<file path="src/rtl/fetch_stage_pkg.sv">
// fetch_stage_pkg
//   Shared definitions for the RV32 fetch stage: datapath width, RV32I
//   major opcodes, the canonical NOP, the fetch FSM state type and the
//   IF/ID register payload.
package fetch_stage_pkg;

  localparam int unsigned XLEN = 32;

  // addi x0, x0, 0
  localparam logic [XLEN-1:0] NOP_INSTR = 32'h0000_0013;

  typedef enum logic [6:0] {
    OP_R    = 7'b0110011,
    OP_I    = 7'b0010011,
    OP_S    = 7'b0100011,
    OP_B    = 7'b1100011,
    OP_J    = 7'b1101111,
    OP_U    = 7'b0110111,
    OP_LW   = 7'b0000011,
    OP_JALR = 7'b1100111
  } opcode_e;

  typedef enum logic [1:0] {
    ST_BOOT = 2'b00,
    ST_RUN  = 2'b01,
    ST_HOLD = 2'b10
  } fetch_state_e;

  typedef struct packed {
    logic [XLEN-1:0] instr;
    logic [XLEN-1:0] pc;
    logic [XLEN-1:0] pc_plus4;
    logic            valid;
  } if_id_t;

  // Empty IF/ID slot: NOP with zeroed addresses, not a real instruction.
  function automatic if_id_t bubble_entry(input logic [XLEN-1:0] nop);
    if_id_t b;
    b.instr    = nop;
    b.pc       = '0;
    b.pc_plus4 = '0;
    b.valid    = 1'b0;
    return b;
  endfunction

endpackage

</file>
<file path="src/rtl/fetch_stage_if_id.sv">
// pipe_reg_if_id
//   IF/ID pipeline register.
//   clk      : rising-edge clock
//   rst_n    : asynchronous active-low reset, loads a bubble
//   i_en     : load i_d on the next edge
//   i_clr    : synchronous clear to bubble, overrides i_en
//   i_d      : incoming fetch payload
//   o_q      : registered payload presented to decode
module pipe_reg_if_id
  import fetch_stage_pkg::*;
#(
  parameter logic [XLEN-1:0] BUBBLE_INSTR = NOP_INSTR
) (
  input  logic   clk,
  input  logic   rst_n,
  input  logic   i_en,
  input  logic   i_clr,
  input  if_id_t i_d,
  output if_id_t o_q
);

  if_id_t r_q;

  always_ff @(posedge clk or negedge rst_n) begin
    if (!rst_n) begin
      r_q <= bubble_entry(BUBBLE_INSTR);
    end else if (i_clr) begin
      r_q <= bubble_entry(BUBBLE_INSTR);
    end else if (i_en) begin
      r_q <= i_d;
    end
  end

  assign o_q = r_q;

endmodule

</file>
<file path="src/rtl/fetch_stage.sv">
// fetch_stage
//   Instruction fetch stage: PC register, boot/run/hold FSM, IF/ID
//   register and a counter of valid instructions handed to decode.
//   clk, rst_n          : clock, asynchronous active-low reset
//   StallF, StallD      : hold PC / hold IF/ID
//   FlushD              : bubble into IF/ID
//   PCSrcE, PCTargetE   : redirect from EX (target word-aligned on load)
//   InstrF              : instruction memory data for PCF
//   PCF                 : fetch address
//   InstrD, PCD,
//   PCPlus4D, ValidD    : decode-stage instruction and its addresses
//   opD, funct3D        : InstrD fields for the control unit
//   FetchCount          : number of valid instructions loaded into D
module fetch_stage #(
  parameter logic [31:0] RESET_PC  = 32'h0000_0000,
  parameter logic [31:0] NOP_INSTR = fetch_stage_pkg::NOP_INSTR
) (
  input  logic        clk,
  input  logic        rst_n,
  input  logic        StallF,
  input  logic        StallD,
  input  logic        FlushD,
  input  logic        PCSrcE,
  input  logic [31:0] PCTargetE,
  input  logic [31:0] InstrF,
  output logic [31:0] PCF,
  output logic [31:0] InstrD,
  output logic [6:0]  opD,
  output logic [2:0]  funct3D,
  output logic [31:0] PCD,
  output logic [31:0] PCPlus4D,
  output logic        ValidD,
  output logic [31:0] FetchCount
);

  import fetch_stage_pkg::*;

  fetch_state_e    r_state;
  logic [XLEN-1:0] r_pcf;
  logic [XLEN-1:0] r_fetch_count;

  logic [XLEN-1:0] w_pcplus4f;
  logic [XLEN-1:0] w_pc_next;
  logic            w_boot;
  logic            w_ifid_clr;
  logic            w_ifid_en;
  logic            w_load;
  if_id_t          w_ifid_d;
  if_id_t          w_ifid_q;

  assign w_pcplus4f = r_pcf + 32'd4;
  assign w_boot     = (r_state == ST_BOOT);

  // RUN and HOLD share one IF/ID rule (flush > stall > load); the FSM only
  // records whether the register is currently being held.
  assign w_ifid_clr = w_boot | FlushD;
  assign w_ifid_en  = ~StallD;
  assign w_load     = ~w_ifid_clr & w_ifid_en;

  always_comb begin
    w_pc_next = r_pcf;
    if (!w_boot) begin
      if (PCSrcE) begin
        w_pc_next = {PCTargetE[XLEN-1:2], 2'b00};
      end else if (!StallF) begin
        w_pc_next = w_pcplus4f;
      end
    end
  end

  always_ff @(posedge clk or negedge rst_n) begin
    if (!rst_n) begin
      r_state       <= ST_BOOT;
      r_pcf         <= RESET_PC;
      r_fetch_count <= '0;
    end else begin
      r_pcf <= w_pc_next;
      if (w_load) begin
        r_fetch_count <= r_fetch_count + 32'd1;
      end
      case (r_state)
        ST_BOOT: r_state <= ST_RUN;
        ST_RUN:  if (StallD && !FlushD) r_state <= ST_HOLD;
        ST_HOLD: if (FlushD || !StallD) r_state <= ST_RUN;
        default: r_state <= ST_BOOT;
      endcase
    end
  end

  always_comb begin
    w_ifid_d          = '0;
    w_ifid_d.instr    = InstrF;
    w_ifid_d.pc       = r_pcf;
    w_ifid_d.pc_plus4 = w_pcplus4f;
    w_ifid_d.valid    = 1'b1;
  end

  pipe_reg_if_id #(
    .BUBBLE_INSTR(NOP_INSTR)
  ) u_if_id (
    .clk   (clk),
    .rst_n (rst_n),
    .i_en  (w_ifid_en),
    .i_clr (w_ifid_clr),
    .i_d   (w_ifid_d),
    .o_q   (w_ifid_q)
  );

  assign PCF        = r_pcf;
  assign InstrD     = w_ifid_q.instr;
  assign PCD        = w_ifid_q.pc;
  assign PCPlus4D   = w_ifid_q.pc_plus4;
  assign ValidD     = w_ifid_q.valid;
  assign opD        = w_ifid_q.instr[6:0];
  assign funct3D    = w_ifid_q.instr[14:12];
  assign FetchCount = r_fetch_count;

endmodule

</file>
<file path="config.mk">
export PLATFORM = ihp-sg13g2
export DESIGN_NAME = fetch_stage
export DESIGN_NICKNAME = d
export VERILOG_FILES = /design/src/rtl/fetch_stage_pkg.sv /design/src/rtl/fetch_stage_if_id.sv /design/src/rtl/fetch_stage.sv
export SDC_FILE = /design/constraint.sdc
export NUM_CORES = 1
export LEC_CHECK = 0
export ABC_AREA = 1
export CAP_MARGIN = 20
export CORE_MARGIN = 20
export CORE_UTILIZATION = 55
export CTS_CLUSTER_SIZE = 4
export DETAILED_ROUTE_END_ITERATION = 8
export DONT_BUFFER_PORTS = 1
export PLACE_DENSITY = 0.81
export SYNTH_ARGS = -nofsm -noshare
export SYNTH_HDL_FRONTEND = slang
export SYNTH_SLANG_ARGS = --single-unit
</file>
<file path="constraint.sdc">
create_clock -name clk -period 5.6 [get_ports clk]
set_input_delay 0.28 -clock clk [delete_from_list [all_inputs] [get_ports clk]]
set_output_delay 0.28 -clock clk [all_outputs]
set_load 0.005 [all_outputs]
</file>
* Word level (Yosys, flattened, before mapping)
Cells that the tools add are included.
Word-level totals: bits of input ports 70, output and inout port bits 171, word-level logic and storage cells 34, register bits after elaboration 163
Operators by class: eq/ne operators 6, bitwise gates (word level) 5, add/sub/neg operators 2, reduce and logical (&&, ||, !) cells 7, multiplexer cells 7
Operators by type and width (count):
- $mux W97 | 2
- $mux W32 | 2
- $add A32 B1 Y32 const B | 1
- $add A32 B3 Y32 const B | 1
- $pmux W2 S3 | 1
- $mux W2 | 2
- $ne A2 B1 Y1 const B | 2
- $ne A2 B2 Y1 const B | 2
- $reduce_and A2 Y1 | 2
- $not A1 Y1 | 3
- $eq A2 B1 Y1 const B | 1
- $eq A2 B2 Y1 const B | 1
- $logic_not A1 Y1 | 2
- $logic_not A2 Y1 | 1
- $and A1 B1 Y1 | 1
- $logic_and A1 B1 Y1 | 1
- $logic_or A1 B1 Y1 | 1
- $or A1 B1 Y1 | 1

* Longest topological paths before layout
Gate-level depths: netlist of run 1.
word-level depth 4, mapped depth 25

* Modules after synthesis
From an unflattened synthesis of run 1, not the netlist that was laid out.
Second synthesis, totals: cell total of the unflattened synthesis 840, area total of the unflattened synthesis 13660.3 µm²
Modules (own cells, without submodules):
- pipe_reg_if_id | times used 1, area an instance 7493.5 µm², cells an instance 428, sequential area each 4751.9 µm²
- fetch_stage | times used 1, area an instance 6166.8 µm², cells an instance 412, sequential area each 3135.3 µm²

* Worst setup path after synthesis of run 1
No wires, ideal clock.
path type input to register, start point in FlushD, end point reg r_fetch_count[26] (netlist: FetchCount[26]), slack 3.113 ns, stages on the path 24, required time 5.477 ns, arrival 2.364 ns, path buffers 1, cells stage by stage a21oi_1 -> inv_1 -> nor2_1 -> buf_2 -> inv_4 -> nor4_2 -> nand2_1 -> nor2b_1 -> nand2_1 -> nor2_1 -> nand2_1 -> nor2b_1 -> nand2_1 -> nor2b_1 -> nand2_1 -> nor2b_1 -> nand2_1 -> nor2_1 -> nand2_1 -> nor2b_1 -> nand2_1 -> nor2b_2 -> nand3_1 -> xnor2_1
Between the ends: word-level cells in the longest chain between the ends 3
Ends and longest elaborated chain:
- start: declaration | line fetch_stage.sv:22 | input logic FlushD,
- $or A1 B1 Y1 | line fetch_stage.sv:56 | assign w_ifid_clr = w_boot | FlushD;
- $not A1 Y1 | line fetch_stage.sv:58 | assign w_load = ~w_ifid_clr & w_ifid_en;
- $and A1 B1 Y1 | line fetch_stage.sv:58
- end signal: assignment | line fetch_stage.sv:79 | r_fetch_count <= r_fetch_count + 32'd1;
- end: declaration | line fetch_stage.sv:40 | logic [XLEN-1:0] r_fetch_count;
Every way passes these cells. A chain may end at the register's enable or synchronous reset.

* Worst setup path after layout of run 1
start point reg r_pcf[2] (netlist: PCF[2]), end point reg r_pcf[31] (netlist: PCF[31])
Between the ends: word-level cells in the longest chain between the ends 3
Ends and longest elaborated chain:
- start: declaration | line fetch_stage.sv:39 | logic [XLEN-1:0] r_pcf;
- start signal: assignment | line fetch_stage.sv:77 | r_pcf <= w_pc_next;
- $add A32 B3 Y32 | line fetch_stage.sv:51 | assign w_pcplus4f = r_pcf + 32'd4;
- $mux W32 | line fetch_stage.sv:65 | end else if (!StallF) begin
- $mux W32 | line fetch_stage.sv:63 | if (PCSrcE) begin
Every way passes these cells. The select of a mux whose other input is x is not followed.

==> results.toml, run 1 <==
[outcome]
outcome = "finished, violations left"
violations = "max-fanout violations"

[global_routing]
grt_pass1_wl_um = 40000
grt_pass1_vias = 5340
overflow = 0
antenna_found_initial = 0
track_usage = 0.0961
grt_max_degree = 158

[clocking]
holdBufCountCts = 6
path_clk_slew_ns = 0.03
cts_tree = "done"
numCtsBuffers = 49
cts_sinks = 157
clk_path_buf_depth = 3
postCtsSetupRepairBufs = 0
clockRootBuffer = "buf_8"
htreeDepth = 5
cts_resized = 0
insertion_delay_ns = 0.37

[sta]
skew_ns = 0.00862
setup_viol = 0
worst_pin_slew_ns = 0.319
fmax_mhz = 308
period_share = 0.580
maxSlewHeadroom = 0.873
whs_ns = 0.0221
fin_crit_ns = 3.25
tns_ns = 0
hold_viol_final = 0
drv_fanout = 1
rsz0062_at_grt = "false"
drv_slew = 0

[critical_path]
slowest_delay_ns = 0.33
cp.required_ns = 5.85
path_cells = "nand2_2, nor3_2, nand4_1, nor3_2, nand4_1, nor3_2, nand4_1, nor3_2, nand4_1, nor3_2, nand3_1, nand2_2, nand3_1, nand2_1, nand2_2"
worstSetupPathType = "flip-flop to flip-flop"
crit_path_top_delay_cell = "nand4_1"
critPathMostFrequentCell = "nor3_2"
path_max_fanout = 6
end_kind = "flip-flop"
path_delay_family = "simple AND/OR/NAND/NOR gates"
critPathLaunchType = "flip-flop"
cp.arrival_ns = 3.50
crit_buf_inv = 0

[drt]
via_per_inst = 6.51
drtPass1Iterations = 4
drt_iter0_markers = 282
detail_route.wl_per_cell_um = 33.2
drt_wl_total_um = 27100
ant_nets = 0
drc = 0
vias = 5322

[logic_synthesis]
ys_top_cells_by_area = "dfrbpq_1 60%, o21ai_1 10%, nand2_1 7.2%"
syn_area_mm2 = 0.0129
yosysMostFrequentCell = "dfrbpq_1"
synth_top_area_share = 0.597
ys.flop_type = "dfrbpq_1"
avgSynthCellArea_um2 = 17.0
ys_types = 29
yosysTopAreaCell = "dfrbpq_1"
netlist_instances = 760
synth_commonest_cells = "157 x dfrbpq_1, 144 x o21ai_1, 127 x nand2_1"
ys_ff_latch = 157
yosysWarnings = 1
seq_area_frac_synth = 0.597

[floorplanning]
pin_count = 241
start_util = 0.572
die_area_mm2 = 0.0373
rows = 39
die_h_um = 193
n_tap_cell = 0
coreArea_mm2 = 0.0225
die_w_um = 193

[layout]
area_growth_pct = 12.2
multi_input_area_mm2 = 0.00413
instances_no_fill = 817
drive_gt1_frac = 0.0771
seqCellArea_mm2 = 0.00769
fin_nets = 886
fill_cells = 1048
diodes = 0

[power]
leakagePower_nw = 607
vdd_drop_max_uv = 1730
p_per_area_mw_per_mm2 = 226
p_total_mw = 3.27

[placed_design]
io_buffers = 0
place.gp.congestion = 0.570
placed_cells = 758
hpwlAfterDp_um = 20700

[job]
cap_violations = 0

[min_path]
hp-class = "input port to asynchronous set/reset pin"
## cell usage in the layout (no fill, tap or decap), types with 3 or more instances in the layout
cell and count:
buf_8 33, tielo 6, a21oi_1 24, inv_1 114, dlygate4sd3_1 7, a21o_1 16, nand2_1 127, nand3_1 8
dfrbpq_1 157, xnor2_1 38, nor3_2 5, buf_16 16, o21ai_1 144, nor2_1 10, nor3_1 4, nand2_2 3
nor2b_1 16, buf_1 44, and2_1 5, nand4_1 11, xor2_1 10, a22oi_1 8
## final timing paths
| check | from | endpoint | slack (ns) | cells after the start |
|---|---|---|---|---|
| setup / recovery | PCF[2] | PCF[31] | 2.35 | 15 |
| max in group asynchronous | rst_n | u_if_id.o_q[36] | 5.50 | 0 |
| hold / removal | rst_n | FetchCount[20] | 0.02 | 0 |
| hold reg to reg | r_state[0] | r_state[1] | 0.30 | 1 |
| setup reg to reg | PCF[2] | PCF[31] | 2.35 | 15 |
| min in group clk | InstrF[28] | u_if_id.o_q[93] | 0.03 | 2 |
## state kept, by name, summed over array words and instances (netlist names)
signal	count
u_if_id.o_q	93
FetchCount	32
PCF	30
r_state	2
## report_power, final
part	total [mW]	internal, mW	switching, mW
Sequential	1.82	1.70	0.112
Combinational	0.236	0.0876	0.148
Clock	1.22	0.848	0.369
## through the flow
stage	worst slack, ns	instance area (um^2)	util
CTS	2.36	14400	0.642
finish	2.35	14500	0.643
detailed placement	2.42	12800	0.570
floorplan	3.11	12900	-
global placement	2.52	12800	0.570
global route	2.00	14500	0.643
## routing by layer
layer,vias up,GRT usage,routed length [um]
Metal1,2654,-,-
Metal2,2566,0.238,14000
Metal3,102,0.154,12600
Metal4,0,0.00133,511
Metal5,-,0,0
## final cells by class
cell class | count | area share
inverter | 115 | 0.0443
sequential | 157 | 0.532
timing repair buffer | 51 | 0.0300
clock inverter | 3 | 0.00113
tie | 6 | 0.00301
clock buffer | 49 | 0.104
multi-input combinational | 436 | 0.286
## worst reg2reg max path: stages (launching register included)
cell      delay (ns)
dfrbpq_1        0.28
nand2_2         0.12
nor3_2          0.14
nand4_1         0.28
nor3_2          0.22
nand4_1         0.33
nor3_2          0.27
nand4_1         0.33
nor3_2          0.21
nand4_1         0.30
nor3_2          0.21
nand3_1         0.20
nand2_2         0.06
nand3_1         0.08
nand2_1         0.06
nand2_2         0.04
## cell families after synthesis
family                    count (synthesis)  share of synthesized area
DFF                                     157                      0.597
and+or+nand+nor                         196                      0.126
xor gates and xnor gates                 48                     0.0541
buffers and inverters                   166                     0.0818
other                                     1                   0.000563
AOI/OAI and AO/OA                       192                      0.141
Note: power is estimated with default switching activity, not from simulation.
==> run 2, diff against run 1 <==
Clock period 5.6 ns to 3.4 ns, I/O delays scaled along.
==> results.toml, run 2 (same netlist as run 1, synthesis figures left out) <==
[sta]
drv_slew = 0
maxSlewHeadroom = 0.863
fin_crit_ns = 2.97
worst_pin_slew_ns = 0.345
fmax_mhz = 336
skew_ns = 0.0166
rsz0062_at_grt = "false"
drv_fanout = 1
period_share = 0.874
tns_ns = 0
setup_viol = 0
whs_ns = -0.0556
hold_viol_final = 36
setup_slack_ns = 0.428

[drt]
drtPass1Iterations = 4
drt_iter0_markers = 393
wl_metal2_um = 15200
wl_metal3_um = 13400
drt_wl_total_um = 29800
drc = 0
detail_route.wl_per_cell_um = 34.0
vias = 5715
ant_nets = 0
via_per_inst = 6.52
wl_metal4_um = 1150

[global_routing]
overflow = 0
antenna_found_initial = 0
track_usage = 0.101
grt_max_degree = 107
grt_pass1_wl_um = 42100
grt_pass1_vias = 5550

[outcome]
violations = "negative hold slack, max-fanout violations"
outcome = "finished, violations left"

[layout]
design_area_mm2 = 0.0153
largest_reg_flops = 93
multi_input_area_mm2 = 0.00413
fin_nets = 945
layout.cells.most_common = "dfrbpq_1"
drive_gt1_frac = 0.0719
fill_cells = 962
area_growth_pct = 18.9
seqCellArea_mm2 = 0.00769
final_cell_mix = "157 x dfrbpq_1, 144 x o21ai_1, 127 x nand2_1"
diodes = 0

[job]
cap_violations = 0

[placed_design]
dp_slack_ns = 0.509
hpwlAfterDp_um = 20600
io_buffers = 0
place_area_mm2 = 0.0128
place.gp.congestion = 0.565

[power]
vdd_drop_max_uv = 6520
p_per_area_mw_per_mm2 = 356
leakagePower_nw = 580

[floorplanning]
pin_count = 241
die_area_mm2 = 0.0373
n_tap_cell = 0
start_util = 0.572
die_w_um = 193
rows = 39
coreArea_mm2 = 0.0225
die_h_um = 193

[clocking]
path_clk_slew_ns = 0.03
clk_path_buf_depth = 3
insertion_delay_ns = 0.37
htreeDepth = 5
numCtsBuffers = 49
cts_sinks = 157
cts_tree = "done"
cts_resized = 0
postCtsSetupRepairBufs = 0
clockRootBuffer = "buf_8"
holdBufCountCts = 46

[critical_path]
worstSetupPathType = "flip-flop to flip-flop"
cp.arrival_ns = 3.22
reg2reg_to = "PCF[31]"
reg2regPathDepth = 16
end_kind = "flip-flop"
slowest_delay_ns = 0.31
path_cells = "nand2_2, nor3_2, nand4_1, nor3_2, nand4_1, nor3_2, nand4_1, buf_1, nor3_2, nand4_1, nor3_2, nand3_1, nand2_2, nand3_1, nand2_1, nand2_2"
cp.required_ns = 3.65
reg2reg_from = "PCF[2]"
critPathLaunchType = "flip-flop"
critPathMostFrequentCell = "nor3_2"
ff2ff_setup_slack_ns = 0.43
crit_buf_inv = 1
crit_path_top_delay_cell = "nand4_1"
path_max_fanout = 6
path_delay_family = "simple AND/OR/NAND/NOR gates"

[min_path]
hp-class = "input port to asynchronous set/reset pin"
## run 2: changes by cell type in the layout (fill, tap and decap cells not counted)
cell           before  now
dlygate4sd3_1       7   54
buf_1              44   56
## run 2: worst max-delay path by stage
stage                from              to  slack, ns  cells after the start
2_1_floorplan  r_state[1]  FetchCount[26]       0.96                     25
3_3_place_gp       PCF[2]         PCF[31]       0.60                     16
3_5_place_dp       PCF[2]         PCF[31]       0.51                     16
4_1_cts            PCF[2]         PCF[31]       0.50                     16
5_1_grt            PCF[2]         PCF[31]       0.14                     16
6_report           PCF[2]         PCF[31]       0.43                     16
## run 2: power by group
group / internal [mW] / switching (mW) / total, mW
clock: 1.40 / 0.618 / 2.01
sequential: 2.81 / 0.186 / 2.99
combinational: 0.176 / 0.264 / 0.441
## run 2: metrics by stage
| step | util | power, mW | std cells | hold slack, ns |
|---|---|---|---|---|
| 2_1_floorplan | - | 3.23 | 765 | 0.251 |
| 3_3_place_gp | 0.570 | 3.36 | 759 | 0.253 |
| 3_5_place_dp | 0.570 | 3.39 | 759 | 0.258 |
| 4_1_cts | 0.671 | 5.44 | 857 | 0.000814 |
| 5_1_grt | 0.681 | 5.62 | 876 | 0.000843 |
| 6_report | 0.681 | 5.45 | 876 | -0.0556 |
## run 2: cell type report
type	count	share of cell area
sequential	157	0.502
inverter	115	0.0418
tie	6	0.00284
clock buffer	49	0.0982
multi-input combinational	436	0.270
timing repair buffer	110	0.0841
clock inverter	3	0.00107
## run 2: routing by layer
metal | global-route usage | vias up | part of all wire
Metal5 | 0 | - | 0
Metal4 | 0.00302 | 0 | 0.039
Metal3 | 0.161 | 187 | 0.45
Metal2 | 0.249 | 2750 | 0.51
Metal1 | - | 2778 | -
==> run 3, diff against run 2 <==
Settings changed: BUFFER_PORTS_ARGS set to -buffer_cell sg13g2_buf_2, CORE_UTILIZATION 55 to 52, DONT_BUFFER_PORTS 1 to unset, PLACE_DENSITY 0.81 to 0.89.
==> results.toml, run 3 (same netlist as run 1, synthesis figures left out) <==
[drt]
via_per_inst = 5.87
wl_metal3_um = 14100
wl_metal2_um = 16500
drc = 0
drt_wl_total_um = 32100
drt_iter0_markers = 414
wl_metal4_um = 1470
ant_nets = 0
drtPass1Iterations = 5
vias = 6453
detail_route.wl_per_cell_um = 29.2

[layout]
largest_reg_flops = 93
fin_nets = 1169
diodes = 0
fill_cells = 1000
layout.cells.most_common = "buf_2"
final_cell_mix = "232 x buf_2, 157 x dfrbpq_1, 144 x o21ai_1"
instances_no_fill = 1100
area_growth_pct = 33.3
seqCellArea_mm2 = 0.00769
drive_gt1_frac = 0.269
multi_input_area_mm2 = 0.00413

[sta]
drv_slew = 0
skew_ns = 0.00841
period_share = 0.887
fin_crit_ns = 3.02
rsz0062_at_grt = "false"
fmax_mhz = 332
hold_viol_final = 0
worst_pin_slew_ns = 0.309
drv_fanout = 1
setup_viol = 0
tns_ns = 0
maxSlewHeadroom = 0.877

[global_routing]
grt_max_degree = 17
grt_pass1_vias = 6376
grt_pass1_wl_um = 47300
antenna_found_initial = 0
overflow = 0
track_usage = 0.107

[floorplanning]
n_tap_cell = 0
die_h_um = 197
rows = 40
pin_count = 241
die_area_mm2 = 0.0390
coreArea_mm2 = 0.0237
start_util = 0.543
die_w_um = 197

[placed_design]
placed_cells = 1014
io_buffers = 232
hpwlAfterDp_um = 23700
place.gp.congestion = 0.577

[min_path]
hp-class = "input port to flip-flop"
holdCritStartpoint = "PCTargetE[5]"

[clocking]
insertion_delay_ns = 0.37
cts_sinks = 157
htreeDepth = 5
clockRootBuffer = "buf_8"
clk_path_buf_depth = 3
path_clk_slew_ns = 0.03
cts_tree = "done"
numCtsBuffers = 49

[critical_path]
slowest_delay_ns = 0.31
reg2reg_from = "PCF[2]"
cp.arrival_ns = 3.26
crit_path_start = "PCF[2]"
crit_buf_inv = 1
path_delay_family = "simple AND/OR/NAND/NOR gates"
crit_path_top_delay_cell = "nand4_1"
path_max_fanout = 6
cp.required_ns = 3.65
critPathLaunchType = "flip-flop"
end_kind = "flip-flop"
path_cells = "nand2_2, nor3_2, nand4_1, nor3_2, nand4_1, nor3_2, nand4_1, nor3_2, nand4_1, buf_4, nor3_2, nand3_1, nand2_2, a21oi_1, nand2b_1"
critPathMostFrequentCell = "nor3_2"
worstSetupPathType = "flip-flop to flip-flop"

[power]
power.share.combinational = 0.121
clkPwrFrac = 0.358
p_int_mw = 4.50
p_per_area_mw_per_mm2 = 328
switching_share = 0.200
leakagePower_nw = 558
switchingPower_mw = 1.12
p_total_mw = 5.62
vdd_drop_max_uv = 4010
p_seq_frac = 0.522

[outcome]
violations = "max-fanout violations"
outcome = "finished, violations left"

[job]
cap_violations = 0
## run 3: layout make-up
type                       count  area share
sequential                   157       0.448
multi-input combinational    436       0.241
timing repair buffer         334       0.183
clock buffer                  49      0.0876
inverter                     115      0.0373
tie                            6     0.00254
clock inverter                 3    0.000951
## run 3: path summary, 6_finish.rpt
kind	endpoint	slack (ns)	cells past startpoint
setup / recovery	u_if_id.o_q[32]	0.38	15
hold / removal	PCF[5]	0.03	3
setup reg to reg	u_if_id.o_q[32]	0.38	15
hold reg to reg	u_if_id.o_q[94]	0.29	2
max in group asynchronous	u_if_id.o_q[80]	2.38	5
min in group asynchronous	u_if_id.o_q[61]	0.05	1
## run 3: repair_timing
| item | in CTS | in global routing |
|---|---|---|
| endpoints found under the hold margin | 32 | 0 |
| resized for setup | 0 | 0 |
| setup buffers | 0 | 2 |
| endpoints found under the setup margin | 0 | 3 |
| hold buffers | 32 | 0 |
## run 3: stage by stage
| step | setup WS, ns | utilization | hold WS, ns | instance area (um^2) |
|---|---|---|---|---|
| floorplan | 0.960 | - | 0.251 | 12900 |
| CTS | 0.236 | 0.722 | 0.0102 | 17100 |
| global route | 0.0503 | 0.723 | 0.00412 | 17200 |
| finish | 0.384 | 0.723 | 0.0315 | 17200 |
| global placement | 0.457 | 0.636 | 0.274 | 15100 |
| detailed placement | 0.272 | 0.636 | 0.281 | 15100 |
## run 3: metal layers
layer / global-route usage / part of all wire / vias up
Metal1: - / - / 3227
Metal2: 0.274 / 0.51 / 2998
Metal3: 0.165 / 0.44 / 228
Metal4: 0.00444 / 0.046 / 0
Metal5: 0 / 0 / -
## run 3: power by group through the flow
stage	sequential (mW)	clock [mW]	combinational, mW
CTS	2.93	2.01	0.677
global route	2.95	2.11	0.749
finish	2.93	2.01	0.680
global placement	2.94	0	0.631
floorplan	2.93	0	0.304
detailed placement	2.95	0	0.648
## run 3: worst register-to-register path, stage delays in order (launching register included)
cell	delay, ns
dfrbpq_1	0.25
nand2_2	0.10
nor3_2	0.16
nand4_1	0.30
nor3_2	0.23
nand4_1	0.31
nor3_2	0.22
nand4_1	0.30
nor3_2	0.20
nand4_1	0.17
buf_4	0.12
nor3_2	0.13
nand3_1	0.18
nand2_2	0.07
a21oi_1	0.07
nand2b_1	0.09
